## config.mk

```make
export PLATFORM = asap7
export DESIGN_NAME = midi_parser
export DESIGN_NICKNAME = d
export VERILOG_FILES = /design/src/rtl/midi_parser_pkg.sv /design/src/rtl/midi_parser.sv
export SDC_FILE = /design/constraint.sdc
export NUM_CORES = 1
export LEC_CHECK = 0
export ABC_AREA = 1
export BUFFER_PORTS_ARGS = -buffer_cell BUFx2_ASAP7_75t_R
export CAP_MARGIN = 0
export CORE_UTILIZATION = 30
export CORNER = BC
export CTS_CLUSTER_SIZE = 12
export DETAILED_ROUTE_END_ITERATION = 10
export GPL_TIMING_DRIVEN = 0
export SLEW_MARGIN = 25
export SYNTH_ARGS = -nofsm -noshare
export SYNTH_HDL_FRONTEND = slang
export SYNTH_SLANG_ARGS = --single-unit
```

## constraint.sdc

```tcl
# times in ps, capacitances in fF
create_clock -name clk -period 200 [get_ports clk]
set_clock_uncertainty 20 [all_clocks]
set_input_delay 0 -clock clk [delete_from_list [all_inputs] [get_ports clk]]
set_output_delay 0 -clock clk [all_outputs]
set_load 5 [all_outputs]
```

## src/rtl/midi_parser_pkg.sv

```systemverilog
// Shared definitions for the MIDI byte-stream parser: message type codes,
// byte-class boundaries, FSM state encoding and byte classification helpers.
package midi_parser_pkg;

    // Channel-voice message types (status[6:4])
    typedef enum logic [2:0] {
        MSG_NOTE_OFF   = 3'd0,
        MSG_NOTE_ON    = 3'd1,
        MSG_POLY_AT    = 3'd2,
        MSG_CC         = 3'd3,
        MSG_PROG_CHG   = 3'd4,
        MSG_CHAN_AT    = 3'd5,
        MSG_PITCH_BEND = 3'd6
    } msg_type_t;

    // Parser states
    typedef enum logic [1:0] {
        ST_IDLE    = 2'd0,
        ST_WAIT_D1 = 2'd1,
        ST_WAIT_D2 = 2'd2,
        ST_SYSEX   = 2'd3
    } state_t;

    // Byte-class boundaries
    localparam logic [7:0] BYTE_SYSEX_START = 8'hF0;
    localparam logic [7:0] BYTE_SYS_MIN     = 8'hF0;
    localparam logic [7:0] BYTE_RT_MIN      = 8'hF8;

    // 0xF8-0xFF: real-time, may interleave anywhere
    function automatic logic is_realtime(input logic [7:0] b);
        return b >= BYTE_RT_MIN;
    endfunction

    // 0xF1-0xF7: system common other than SysEx start
    function automatic logic is_syscommon(input logic [7:0] b);
        return (b > BYTE_SYS_MIN) && (b < BYTE_RT_MIN);
    endfunction

    // Program Change and Channel Aftertouch carry a single data byte
    function automatic logic needs_two(input msg_type_t t);
        return (t != MSG_PROG_CHG) && (t != MSG_CHAN_AT);
    endfunction

endpackage

```

## src/rtl/midi_parser.sv

```systemverilog
// MIDI channel-voice message parser. Assembles messages from a received byte
// stream with running status, SysEx skipping, real-time passthrough and an
// optional channel filter; emits one registered strobe per complete message.
module midi_parser
    import midi_parser_pkg::*;
#(
    parameter logic       OMNI          = 1'b1,
    parameter logic [3:0] CHANNEL       = 4'd0,
    parameter logic       NOTEON_V0_OFF = 1'b1
) (
    input  logic       clk,
    input  logic       rst_n,
    input  logic       byte_valid,
    input  logic [7:0] byte_in,
    output logic       msg_valid,
    output logic [2:0] msg_type,
    output logic [3:0] msg_chan,
    output logic [6:0] msg_d1,
    output logic [6:0] msg_d2,
    output logic       rt_valid,
    output logic [7:0] rt_byte
);

    state_t    state;
    msg_type_t stat_type;
    logic [3:0] stat_chan;
    logic [6:0] d1_hold;

    msg_type_t  emit_type;
    logic [6:0] emit_d1;
    logic [6:0] emit_d2;
    logic       chan_ok;

    // Fields of the message that the current data byte would complete
    always_comb begin
        emit_d1   = byte_in[6:0];
        emit_d2   = '0;
        if (state == ST_WAIT_D2) begin
            emit_d1 = d1_hold;
            emit_d2 = byte_in[6:0];
        end
        emit_type = stat_type;
        if (NOTEON_V0_OFF && (stat_type == MSG_NOTE_ON) && (emit_d2 == '0))
            emit_type = MSG_NOTE_OFF;
        chan_ok   = OMNI || (stat_chan == CHANNEL);
    end

    // Parser FSM with registered message and real-time outputs
    always_ff @(posedge clk or negedge rst_n) begin
        if (!rst_n) begin
            state     <= ST_IDLE;
            stat_type <= MSG_NOTE_OFF;
            stat_chan <= '0;
            d1_hold   <= '0;
            msg_valid <= 1'b0;
            msg_type  <= '0;
            msg_chan  <= '0;
            msg_d1    <= '0;
            msg_d2    <= '0;
            rt_valid  <= 1'b0;
            rt_byte   <= '0;
        end else begin
            msg_valid <= 1'b0;
            rt_valid  <= 1'b0;
            if (byte_valid) begin
                if (is_realtime(byte_in)) begin
                    // Transparent: parser state is left untouched
                    rt_valid <= 1'b1;
                    rt_byte  <= byte_in;
                end else if (byte_in == BYTE_SYSEX_START) begin
                    state     <= ST_SYSEX;
                    stat_type <= MSG_NOTE_OFF;
                    stat_chan <= '0;
                end else if (is_syscommon(byte_in)) begin
                    state     <= ST_IDLE;
                    stat_type <= MSG_NOTE_OFF;
                    stat_chan <= '0;
                end else if (byte_in[7]) begin
                    state     <= ST_WAIT_D1;
                    stat_type <= msg_type_t'(byte_in[6:4]);
                    stat_chan <= byte_in[3:0];
                end else begin
                    case (state)
                        ST_WAIT_D1: begin
                            d1_hold <= byte_in[6:0];
                            if (needs_two(stat_type)) begin
                                state <= ST_WAIT_D2;
                            end else if (chan_ok) begin
                                msg_valid <= 1'b1;
                                msg_type  <= emit_type;
                                msg_chan  <= stat_chan;
                                msg_d1    <= emit_d1;
                                msg_d2    <= emit_d2;
                            end
                        end
                        ST_WAIT_D2: begin
                            state <= ST_WAIT_D1;
                            if (chan_ok) begin
                                msg_valid <= 1'b1;
                                msg_type  <= emit_type;
                                msg_chan  <= stat_chan;
                                msg_d1    <= emit_d1;
                                msg_d2    <= emit_d2;
                            end
                        end
                        default: ; // IDLE and SYSEX discard data bytes
                    endcase
                end
            end
        end
    end

endmodule

```

=== Yosys cells after proc, flatten, opt, wreduce, memory -nomap -nowiden ===
Cells that the tools add are included.

* $add $sub $neg: 0
* Multiply operators: 0
* Divide/modulo/power cells: 0
* Order comparisons: 3
* Equal/unequal tests: 8
* Shift-type cells: 0
* Mux-type cells: 31
* Bitwise logic cells: 4
* Reductions and logical operators: 12

{| class="wikitable"
|+ Operators with widths
! kind !! number
|-
| 7-bit two-way mux || 4
|-
| 7-bit case mux with 2 select lines || 2
|-
| 4-bit two-way mux || 4
|-
| 3-bit two-way mux || 5
|-
| 8-bit equality test (second input constant) || 1
|-
| 8-bit greater-or-equal comparator (second input constant) || 1
|-
| 8-bit greater-than comparator (second input constant) || 1
|-
| 8-bit < comparator (second input constant) || 1
|-
| 1-bit two-way mux || 8
|-
| 2-bit two-way mux || 4
|-
| 4-bit case mux with 2 select lines || 1
|-
| 7-bit zero test || 1
|-
| 7-bit AND reduction || 1
|-
| 3-bit != test (second input constant) || 2
|-
| 3-bit case mux with 2 select lines || 1
|-
| 6-bit AND reduction || 1
|-
| 5-bit != test (second input constant) || 1
|-
| 5-bit nonzero test || 1
|-
| 1-bit inverter || 4
|-
| 2-bit case mux with 2 select lines || 1
|-
| 4-bit AND reduction || 1
|-
| 3-bit by 1-bit equality test with 1-bit output (second input constant) || 1
|-
| 1-bit logical AND || 3
|-
| 3-bit AND reduction || 1
|-
| 7 further kinds || 7
|}

* Bits in registers: 47
* Latch bits: 0
* RAM bits: 0
* Bits in read-only memories: 0
* Input bits: 11
* Output and inout port bits: 31
* Logic and storage cells: 69
* Memories: 0

=== Longest topological paths before layout ===
Gate-level depths: netlist (run 1).

* Depth after elaboration: 9
* Depth in mapped cells: 8
* Gate-level depth less buffers: 7

=== Least setup slack after synthesis (run 1) ===
No wires, ideal clock.

* Path kind: flip-flop to flip-flop
* From: register state[0]
* To: register msg_d1[1]
* Library setup time: 15.3 ps
* Arrival: 157.4 ps
* Required time: 164.7 ps
* Slack: 7.4 ps
* Cell stages (with the launch flop): 9
* Path buffers: 1
* Clock period less this slack: 192.6 ps
* Path through: DFFASRHQNx1 -> INVx3 -> NOR2x2 -> INVx1 -> OAI21x1 -> NAND2x2 -> BUFx6f -> NAND2x1 -> OAI21x1

* Longest elaborated chain between the ends: 4
* Elaborated cells on any way between the ends: 8
* Those cells by class: eq/ne (3); mux (3); reduce/logical (2)

{| class="wikitable"
|+ RTL lines
! what !! RTL line !! source
|-
| start, declared || midi_parser.sv:24 || <nowiki>state_t state;</nowiki>
|-
| start signal, assigned || midi_parser.sv:51 || <nowiki>state <= ST_IDLE;</nowiki>
|-
| start signal, assigned || midi_parser.sv:71 || <nowiki>state <= ST_SYSEX;</nowiki>
|-
| start signal, assigned || midi_parser.sv:75 || <nowiki>state <= ST_IDLE;</nowiki>
|-
| 2-bit equality test || midi_parser.sv:38, midi_parser.sv:83 ||
|-
| 7-bit two-way mux || midi_parser.sv:38 || <nowiki>if (state == ST_WAIT_D2) begin</nowiki>
|-
| 7-bit two-way mux || midi_parser.sv:86 || <nowiki>if (needs_two(stat_type)) begin</nowiki>
|-
| 7-bit case mux with 2 select lines || midi_parser.sv:83 || <nowiki>case (state)</nowiki>
|-
| end signal, assigned || midi_parser.sv:92 || <nowiki>msg_d1 <= emit_d1;</nowiki>
|-
| end signal, assigned || midi_parser.sv:102 || <nowiki>msg_d1 <= emit_d1;</nowiki>
|-
| end, declared || midi_parser.sv:18 || <nowiki>output logic [6:0] msg_d1,</nowiki>
|}

Several ways; a longest one is shown, not always the timed one. The select of a mux whose other input is x is not followed.
A chain may end at the register's enable or synchronous reset.

=== Final worst setup path (run 1) ===
* From: input port byte_in[5]
* To: register rt_byte[2]

* Longest elaborated chain between the ends: 2

{| class="wikitable"
|+ RTL lines
! what !! RTL line !! source
|-
| start, declared || midi_parser.sv:14 || <nowiki>input logic [7:0] byte_in,</nowiki>
|-
| 8-bit greater-or-equal comparator || midi_parser_pkg.sv:31 || <nowiki>return b >= BYTE_RT_MIN;</nowiki>
|-
| 2-bit AND reduction (no source line) || n/a ||
|-
| end signal, assigned || midi_parser.sv:69 || <nowiki>rt_byte <= byte_in;</nowiki>
|-
| end, declared || midi_parser.sv:21 || <nowiki>output logic [7:0] rt_byte</nowiki>
|}

No other way between the ends.

==> results of run 1 <==
area by class of cell:
type	count	area share (%)
flip-flops and latches	47	36.8
plain buffers	9	2.32
clock inverters	1	0.150
inverters	54	5.11
multi-input cells	146	31.0
clock buffers	6	1.20
repair buffers	94	14.4
tie cells	47	4.24
well taps	80	4.81
cells in the mapped netlist, types with 4 or more instances:
cell type	count
NAND2x1	46
NAND3x1	8
DFFASRHQNx1	47
NAND2x2	4
NOR2x1	24
INVx1	49
OAI21x1	26
NOR2x2	4
AOI21x1	10
AO21x1	15
OR4x1	6
layer usage:
metal / track usage (%) / vias to the layer above
M6: 0 / 0
M1: - / 1026
M2: 12.0 / 1377
M5: 1.29 / 0
M7: 0 / -
M4: 1.87 / 28
M3: 10.7 / 85
registers in the layout, indices dropped and copies added (netlist names), 3 cells and up:
signal and cells:
d1_hold 7, msg_chan 4, msg_d1 7, stat_type 3
rt_byte 8, msg_d2 7, stat_chan 4, msg_type 3
power breakdown:
group / internal (uW) / switching, uW
combinational: 244 / 399
sequential: 490 / 66.4
clock: 69.5 / 112
total: 804 / 578
worst paths after layout:
check                      depth (start not counted)  slack (ps)           end    startpoint
min reg2reg                                        1          17   msg_chan[1]  stat_chan[1]
max                                               14           8    rt_byte[2]    byte_in[5]
min in group clk                                   5           2  stat_chan[0]    byte_in[7]
min                                                4        -0.4     msg_d1[4]         rst_n
max in group asynchronous                          4         129    rt_byte[0]         rst_n
max reg2reg                                        8           9     msg_d1[1]      state[1]
metrics by stage:
stage,hold WS [ps],std cells,utilization [%]
after global routing,1.21,484,40.9
after global placement,1.21,422,36.8
final,-0.373,484,40.9
after CTS,1.21,481,40.6
after detailed placement,1.49,422,36.8
after floorplan,-36.9,303,-
what timing repair did:
item / CTS / global route
hold buffers: 50 / 0
pin swaps: 1 / 1
setup buffers: 2 / 3
setup endpoints to repair: 14 / 16
hold endpoints to repair: 94 / 0
resized for setup: 1 / 2
worst min-delay path: stages:
cell   delay [ps]
BUFx2          10
BUFx2          11
BUFx2          11
BUFx2          58
cells by family after synthesis:
family / share of synthesized area (%)
compound gates: 15.2
buf+inv: 9.78
flops: 49.0
other cells: 0.120
simple gates: 26.0
placed cells by master, fill, tap and decap left out:
cell type	synthesis	routed
NOR2x1	24	24
TIEHIx1	1	47
NAND2x2	4	5
AO21x1	15	15
NOR2x2	4	4
AOI21x1	10	10
INVx3	2	3
AND3x1	3	3
BUFx2	3	93
BUFx4f	0	1
BUFx3	2	5
DFFASRHQNx1	47	47
OAI21x1	26	26
INVx1	49	48
OR4x1	6	6
NAND3x1	8	8
BUFx12f	1	1
BUFx6f	3	4
NAND2x1	46	45
BUFx4	0	5
INVx2	3	4
==> results_dict.tcl, run 1 <==
set metrics [dict create \
    yosysTopAreaCell "DFFASRHQNx1" \
    ant_nets 0 \
    avgSynthCellArea_um2 0.142 \
    post-route-period-util_pct 96.1 \
    dr.pass1.iters 4 \
    required_ps 220 \
    portBuffers 39 \
    num_vias 2516 \
    cts-buffers-inserted 5 \
    syn-cell-area_um2 36.4 \
    yosysTopAreaCellShare_pct 49.0 \
    cp.arrival_ps 212 \
    register_area_um2 17.8 \
    crit_family "buffers and inverters" \
    vias_per_cell 5.20 \
    clock_sinks 47 \
    cp-end-kind "flip-flop" \
    grt_max_degree 48 \
    final_area_um2 48.5 \
    dieWidth_um 13.0 \
    clockBufferDepth 2 \
    cp_common_cell "BUFx2" \
    grt_overflow_total 0 \
    dpl.hpwl_um 477 \
    relSlewSlack_pct 50.6 \
    synth_flop_cell "DFFASRHQNx1" \
    synth.area.top_cells "DFFASRHQNx1, NAND2x1, OAI21x1" \
    worst_pin_slew_ps 158 \
    max_freq_ghz 5.20 \
    drtIter0Drc 38 \
    multiInputGateArea_um2 15.0 \
    violations "negative hold slack" \
    drv_slew 0 \
    drive_above_1_share_pct 30.9 \
    critPathLaunchType "primary input" \
    critPathMaxFanout 9 \
    wl_um 674 \
    fin_crit_ps 192 \
    finalPower_uw 1380 \
    insertion_delay_ps 42 \
    synth-seq-area-share_pct 49.0 \
    vdd_drop_max_mv 10.9 \
    cts_tree "built" \
    syn_inst 257 \
    diodes 0 \
    coreArea_um2 118 \
    m4_length_um 45 \
    maxCapViolations 0 \
    route.m3.wl_um 333 \
    syn_to_final_growth_pct 33.2 \
    finalWorstSetupSlack_ps 7.71 \
    fin_tns_setup_ps 0 \
    outcome "finished, violations left" \
    drc_errors 0 \
    first_global_vias 2498 \
    dr.max_layer_used "M5" \
    critPathMaxStageDelay_ps 25 \
    wl_per_cell_um 1.39 \
    setup_viol 0 \
    worstSetupPathType "primary input to flip-flop" \
    nets 415 \
    p_per_area_mw_per_mm2 28500 \
    grt_pass1_wl_um 1150 \
    ys_ff_latch 47 \
    hold_path.class "primary input to asynchronous set/reset pin" \
    track_usage_pct 5.29 \
    dieArea_um2 169 \
    yosys.cell_types.count 19 \
    dieHeight_um 13.0 \
    leakage_uw 0.0230 \
    ios 42 \
    wl_m2_um 278 \
    cts_root_buf "BUFx4" \
    hold_slack_ps -0.373 \
    worst-path-buf-inv 8 \
    cts.clk_slew.worst_paths_ps 19 \
    initial_core_util_pct 30.7 \
    crit_slowest_cell "NOR2x2" \
    hold_viol 1 \
    async_flop_share_pct 100 \
    gp_congestion 0.534 \
    pre_cts_ws_ps -10.3 \
    rows 40 \
    yosysWarnings 1 \
    fillers 629 \
    crit_chain "BUFx2, BUFx2, BUFx2, BUFx2, BUFx2, NAND2x1, NOR2x2, NAND2x2, NOR2x2, BUFx2, NAND2x1, BUFx2, OAI21x1, BUFx2" \
    grt_setup_unrepaired "no" \
    place_area_um2 43.6 \
    htree_num_levels 2 \
]
(Power assumes the default switching activity.)
==> run 2, diff against run 1 <==
Settings changed: CORE_ASPECT_RATIO set to 1.2.
==> results_dict.tcl, run 2 (synthesis gave the netlist of run 1 again) <==
set metrics [dict create \
    num_vias 2529 \
    p_per_area_mw_per_mm2 28300 \
    portBuffers 39 \
    dpl.hpwl_um 481 \
    required_ps 210 \
    critPathMaxStageDelay_ps 47 \
    ios 42 \
    leakage_uw 0.0231 \
    drtIter0Drc 47 \
    worst-path-buf-inv 3 \
    grt_overflow_total 0 \
    vdd_drop_max_mv 7.62 \
    dieArea_um2 169 \
    post-route-period-util_pct 97.0 \
    clock_sinks 47 \
    critPathLaunchType "flip-flop" \
    dieHeight_um 14.1 \
    vias_per_cell 5.14 \
    finalPower_uw 1380 \
    dieWidth_um 12.1 \
    m4_length_um 25 \
    cts_tree "built" \
    crit_slowest_cell "DFFASRHQNx1" \
    hold_path.class "primary input to asynchronous set/reset pin" \
    setup_viol 0 \
    wl_um 670 \
    hold_viol 1 \
    first_global_vias 2524 \
    cp_common_cell "OAI21x1" \
    fin_crit_ps 194 \
    initial_core_util_pct 30.7 \
    ant_nets 0 \
    track_usage_pct 5.13 \
    crit_family "flip-flops" \
    fin_util_pct 41.0 \
    wl_per_cell_um 1.36 \
    nets 415 \
    place_area_um2 43.8 \
    cp-end-kind "flip-flop" \
    hold_slack_ps -0.318 \
    rows 44 \
    fillers 631 \
    worst_pin_slew_ps 153 \
    insertion_delay_ps 43 \
    drc_errors 0 \
    worstSetupPathType "flip-flop to flip-flop" \
    outcome "finished, violations left" \
    wl_m2_um 252 \
    cts-buffers-inserted 5 \
    regMostFlops "rt_byte" \
    grt_pass1_wl_um 1130 \
    drv_slew 0 \
    largest_reg_flops 8 \
    layout_commonest_cell "BUFx2" \
    syn_to_final_growth_pct 33.8 \
    max_freq_ghz 5.15 \
    dr.pass1.iters 3 \
    grt_setup_unrepaired "no" \
    maxCapViolations 0 \
    relSlewSlack_pct 52.3 \
    register_area_um2 17.8 \
    final_area_um2 48.7 \
    multiInputGateArea_um2 15.0 \
    grt_max_degree 48 \
    clockBufferDepth 2 \
    drive_above_1_share_pct 30.7 \
    crit_chain "INVx3, NOR2x2, INVx1, OAI21x1, NAND2x2, BUFx6f, NAND2x1, OAI21x1" \
    critPathMaxFanout 10 \
    cts.clk_slew.worst_paths_ps 19 \
    cp.arrival_ps 204 \
    diodes 0 \
    cts_root_buf "BUFx4" \
    violations "negative hold slack" \
    htree_num_levels 2 \
    coreArea_um2 119 \
    route.m3.wl_um 360 \
    gp_congestion 0.522 \
    final_cell_mix "BUFx2, INVx1, DFFASRHQNx1, TIEHIx1, NAND2x1" \
]
-- run 2: changes by cell type in the layout (fill, tap and decap cells not counted) --
cell | previous run | this run
INVx1 | 48 | 49
INVx2 | 4 | 3
-- run 2: path summary, 6_finish.rpt --
path                       slack [ps]    startpoint     endpoint  cells after the start
max                                 6      state[0]    msg_d1[2]                      8
min                              -0.3         rst_n    msg_d2[2]                      4
max reg2reg                         6      state[0]    msg_d1[2]                      8
min reg2reg                        15  stat_chan[2]  msg_chan[2]                      1
max in group asynchronous         132         rst_n   d1_hold[1]                      4
min in group clk                    2    byte_in[1]   d1_hold[1]                      6
-- run 2: cell type report --
cell class / instances / area share [%]
sequential: 47 / 36.6
multi-input combinational: 146 / 30.8
timing repair buffer: 94 / 14.3
tap: 88 / 5.27
inverter: 54 / 5.06
tie: 47 / 4.22
buffer: 9 / 2.31
clock buffer: 6 / 1.20
clock inverter: 1 / 0.150
-- run 2: stage by stage --
stage               setup slack [ps]  cells  TNS (ps)
finish                          5.95    492         0
global placement               -9.46    430     -79.2
detailed placement             -10.2    430     -85.4
CTS                            0.611    490         0
floorplan                       7.36    303         0
global route                   0.125    492         0
-- run 2: power by group --
group	internal (uW)	switching [uW]	leakage [uW]	total [uW]
sequential	491	68.3	0.00544	559
clock	69.4	111	0.000473	180
combinational	243	398	0.0171	641
-- run 2: metal layers --
layer  share of wire, %  GRT usage, %  up-vias
M1                    -             -     1026
M3                   54          11.1       84
M2                   38          10.5     1387
M6                    0             0        0
M7                    0             0        -
M5                  4.5          2.11        0
M4                  3.7          1.11       32
-- run 2: worst reg2reg max path: cells and delay by family (launching register included) --
kind,cells,stage delay [ps]
flip-flops,1,47
buffers and inverters,3,47
AND/OR/NAND/NOR,3,46
AO/OA/AOI/OAI,2,22
-- run 2: timing repair --
| item | CTS | global route |
|---|---|---|
| pin swaps | 1 | 1 |
| hold buffers | 50 | 0 |
| resized for setup | 1 | 1 |
| endpoints found under the hold margin | 94 | 0 |
| setup endpoints to repair | 12 | 10 |
| setup buffers | 3 | 2 |
==> run 3, diff against run 2 <==
Settings changed: ABC_AREA 1 to not set.
==> results_dict.tcl, run 3 <==
set metrics [dict create \
    cp.arrival_ps 208 \
    num_vias 2544 \
    synth.area.top_cells "DFFASRHQNx1, INVx1, OA21x2" \
    clock_sinks 47 \
    required_ps 211 \
    initial_core_util_pct 30.5 \
    dr.pass1.iters 3 \
    htree_num_levels 2 \
    worstSetupPathType "flip-flop to flip-flop" \
    fin_crit_ps 196 \
    syn-cell-area_um2 33.1 \
    synthTopCellsByCount "INVx1, DFFASRHQNx1, OA21x2, AO21x1, NAND2x1" \
    ant_nets 0 \
    placed_cells 397 \
    fin_tns_setup_ps 0 \
    regMostFlops "rt_byte" \
    grt_overflow_total 0 \
    cts.clk_slew.worst_paths_ps 21 \
    yosys.cell_types.count 25 \
    ys_ff_latch 47 \
    rows 42 \
    vias_per_cell 5.54 \
    ios 42 \
    synth_most_common_cell "INVx1" \
    fillers 571 \
    regToRegStartpoint "state[0]" \
    leakage_uw 0.0205 \
    dieHeight_um 13.5 \
    p_per_area_mw_per_mm2 31300 \
    syn_inst 227 \
    synth-seq-area-share_pct 53.8 \
    reg2reg_depth 5 \
    grt_setup_unrepaired "yes" \
    max_freq_ghz 5.09 \
    yosysTopAreaCellShare_pct 53.8 \
    cts-buffers-inserted 5 \
    r2r_slack_ps 4 \
    yosysTopAreaCell "DFFASRHQNx1" \
    drive_above_1_share_pct 40.3 \
    gp_congestion 0.559 \
    relSlewSlack_pct 51.8 \
    min_path_cells 6 \
    dpl.hpwl_um 487 \
    synth_flop_cell "DFFASRHQNx1" \
    largest_reg_flops 8 \
    hold_path.startpoint "byte_in[2]" \
    critPathLaunchType "flip-flop" \
    hold_viol 0 \
    syn_to_final_growth_pct 37.0 \
    final_cell_mix "BUFx2, INVx1, DFFASRHQNx1, TIEHIx1, OA21x2" \
    cts_root_buf "BUFx4" \
    hold_path.class "primary input to flip-flop" \
    portBuffers 40 \
    wl_per_cell_um 1.55 \
    cp-end-kind "flip-flop" \
    yosysWarnings 1 \
    worst_pin_slew_ps 154 \
    avgSynthCellArea_um2 0.146 \
    async_flop_share_pct 100 \
    timing.rr.end "msg_chan[2]" \
    whs_endpoint "d1_hold[2]" \
    vdd_drop_max_mv 8.91 \
    coreArea_um2 108 \
    wl_um 710 \
    fin_util_pct 41.8 \
    dieWidth_um 11.6 \
    track_usage_pct 5.80 \
    drv_slew 0 \
    first_global_vias 2464 \
    dieArea_um2 157 \
    grt_pass1_wl_um 1160 \
    insertion_delay_ps 44 \
    drc_errors 0 \
    post-route-period-util_pct 98.2 \
    critPathMaxFanout 10 \
    maxCapViolations 0 \
    drtIter0Drc 46 \
    setup_viol 0 \
    clockBufferDepth 2 \
    layout_commonest_cell "BUFx2" \
    stdcell_count 459 \
    diodes 0 \
    outcome "finished clean" \
    finalPower_uw 1420 \
    grt_max_degree 48 \
    cts_tree "built" \
    nets 385 \
]
-- run 3: cell types whose count changed in the layout (fill, tap and decap cells not counted), moves of 6 or more --
cell	before	now
NOR2x1	24	0
OR4x1	6	0
AND3x1	3	11
AO22x1	0	6
OA21x2	0	19
NAND3x1	8	1
AO21x2	0	7
AO221x1	0	7
OR3x1	0	10
OAI21x1	26	0
NAND2x1	45	14
OA211x2	0	6
-- run 3: stage by stage --
step                      area, um2  hold WS [ps]  setup slack (ps)
after floorplan                35.1         -36.9              3.48
after global routing           45.3          6.08            -0.629
final                          45.3          4.92              3.50
after global placement         40.5          3.54             -2.36
after CTS                      45.1          3.40            0.0653
after detailed placement       40.5          3.58             -3.08
-- run 3: cell families (layout without fill, tap and decap cells) --
kind of cell	Yosys count	count (layout)	synth area share [%]
flops	47	47	53.8
compound gates	71	71	23.3
buf+inv	62	164	9.96
other cells	1	47	0.132
simple gates	46	46	12.8
-- run 3: critical path, stage by stage, from the launching register on --
cell	delay, ps
DFFASRHQNx1	56
BUFx3	26
AND2x2	22
BUFx2	23
OA211x2	26
AOI21x1	9
-- run 3: worst max-delay path by stage --
stage,start,end,slack (ps)
finish,state[0],msg_chan[2],4
global route,state[0],msg_chan[2],-0.6
CTS,state[1],msg_d1[3],0.07
detailed placement,state[1],d1_hold[3],-3
global placement,state[1],d1_hold[4],-2
floorplan,state[1],d1_hold[3],3
-- run 3: area by class of cell --
| type | instances | area (um2) | share of cell area [%] |
|---|---|---|---|
| tap | 84 | 2.45 | 5.40 |
| multi-input combinational | 117 | 12.0 | 26.4 |
| clock buffer | 5 | 0.510 | 1.13 |
| tie | 47 | 2.06 | 4.54 |
| timing repair buffer | 94 | 6.93 | 15.3 |
| inverter | 52 | 2.33 | 5.15 |
| clock inverter | 3 | 0.277 | 0.611 |
| buffer | 10 | 1.01 | 2.22 |
| sequential | 47 | 17.8 | 39.3 |
-- run 3: per-layer routing --
metal,routed length (um),GRT usage (%),vias up
M1,-,-,1004
M2,272,12.4,1400
M3,364,12.3,115
M4,46,1.30,25
M5,26,2.21,0
M6,0,0,0
M7,0,0,-
-- run 3: repair_timing --
| action | CTS | global route |
|---|---|---|
| endpoints found under the setup margin | 13 | 20 |
| pin swaps | 1 | 2 |
| setup buffers | 3 | 2 |
| hold endpoints to repair | 94 | 0 |
| resized for setup | 2 | 1 |
| hold buffers | 49 | 0 |
-- run 3: power breakdown --
| group | total, uW | switching, uW | internal, uW |
|---|---|---|---|
| Sequential | 570 | 61.0 | 509 |
| Combinational | 648 | 366 | 281 |
| Clock | 199 | 128 | 71.5 |
| Total | 1420 | 555 | 862 |
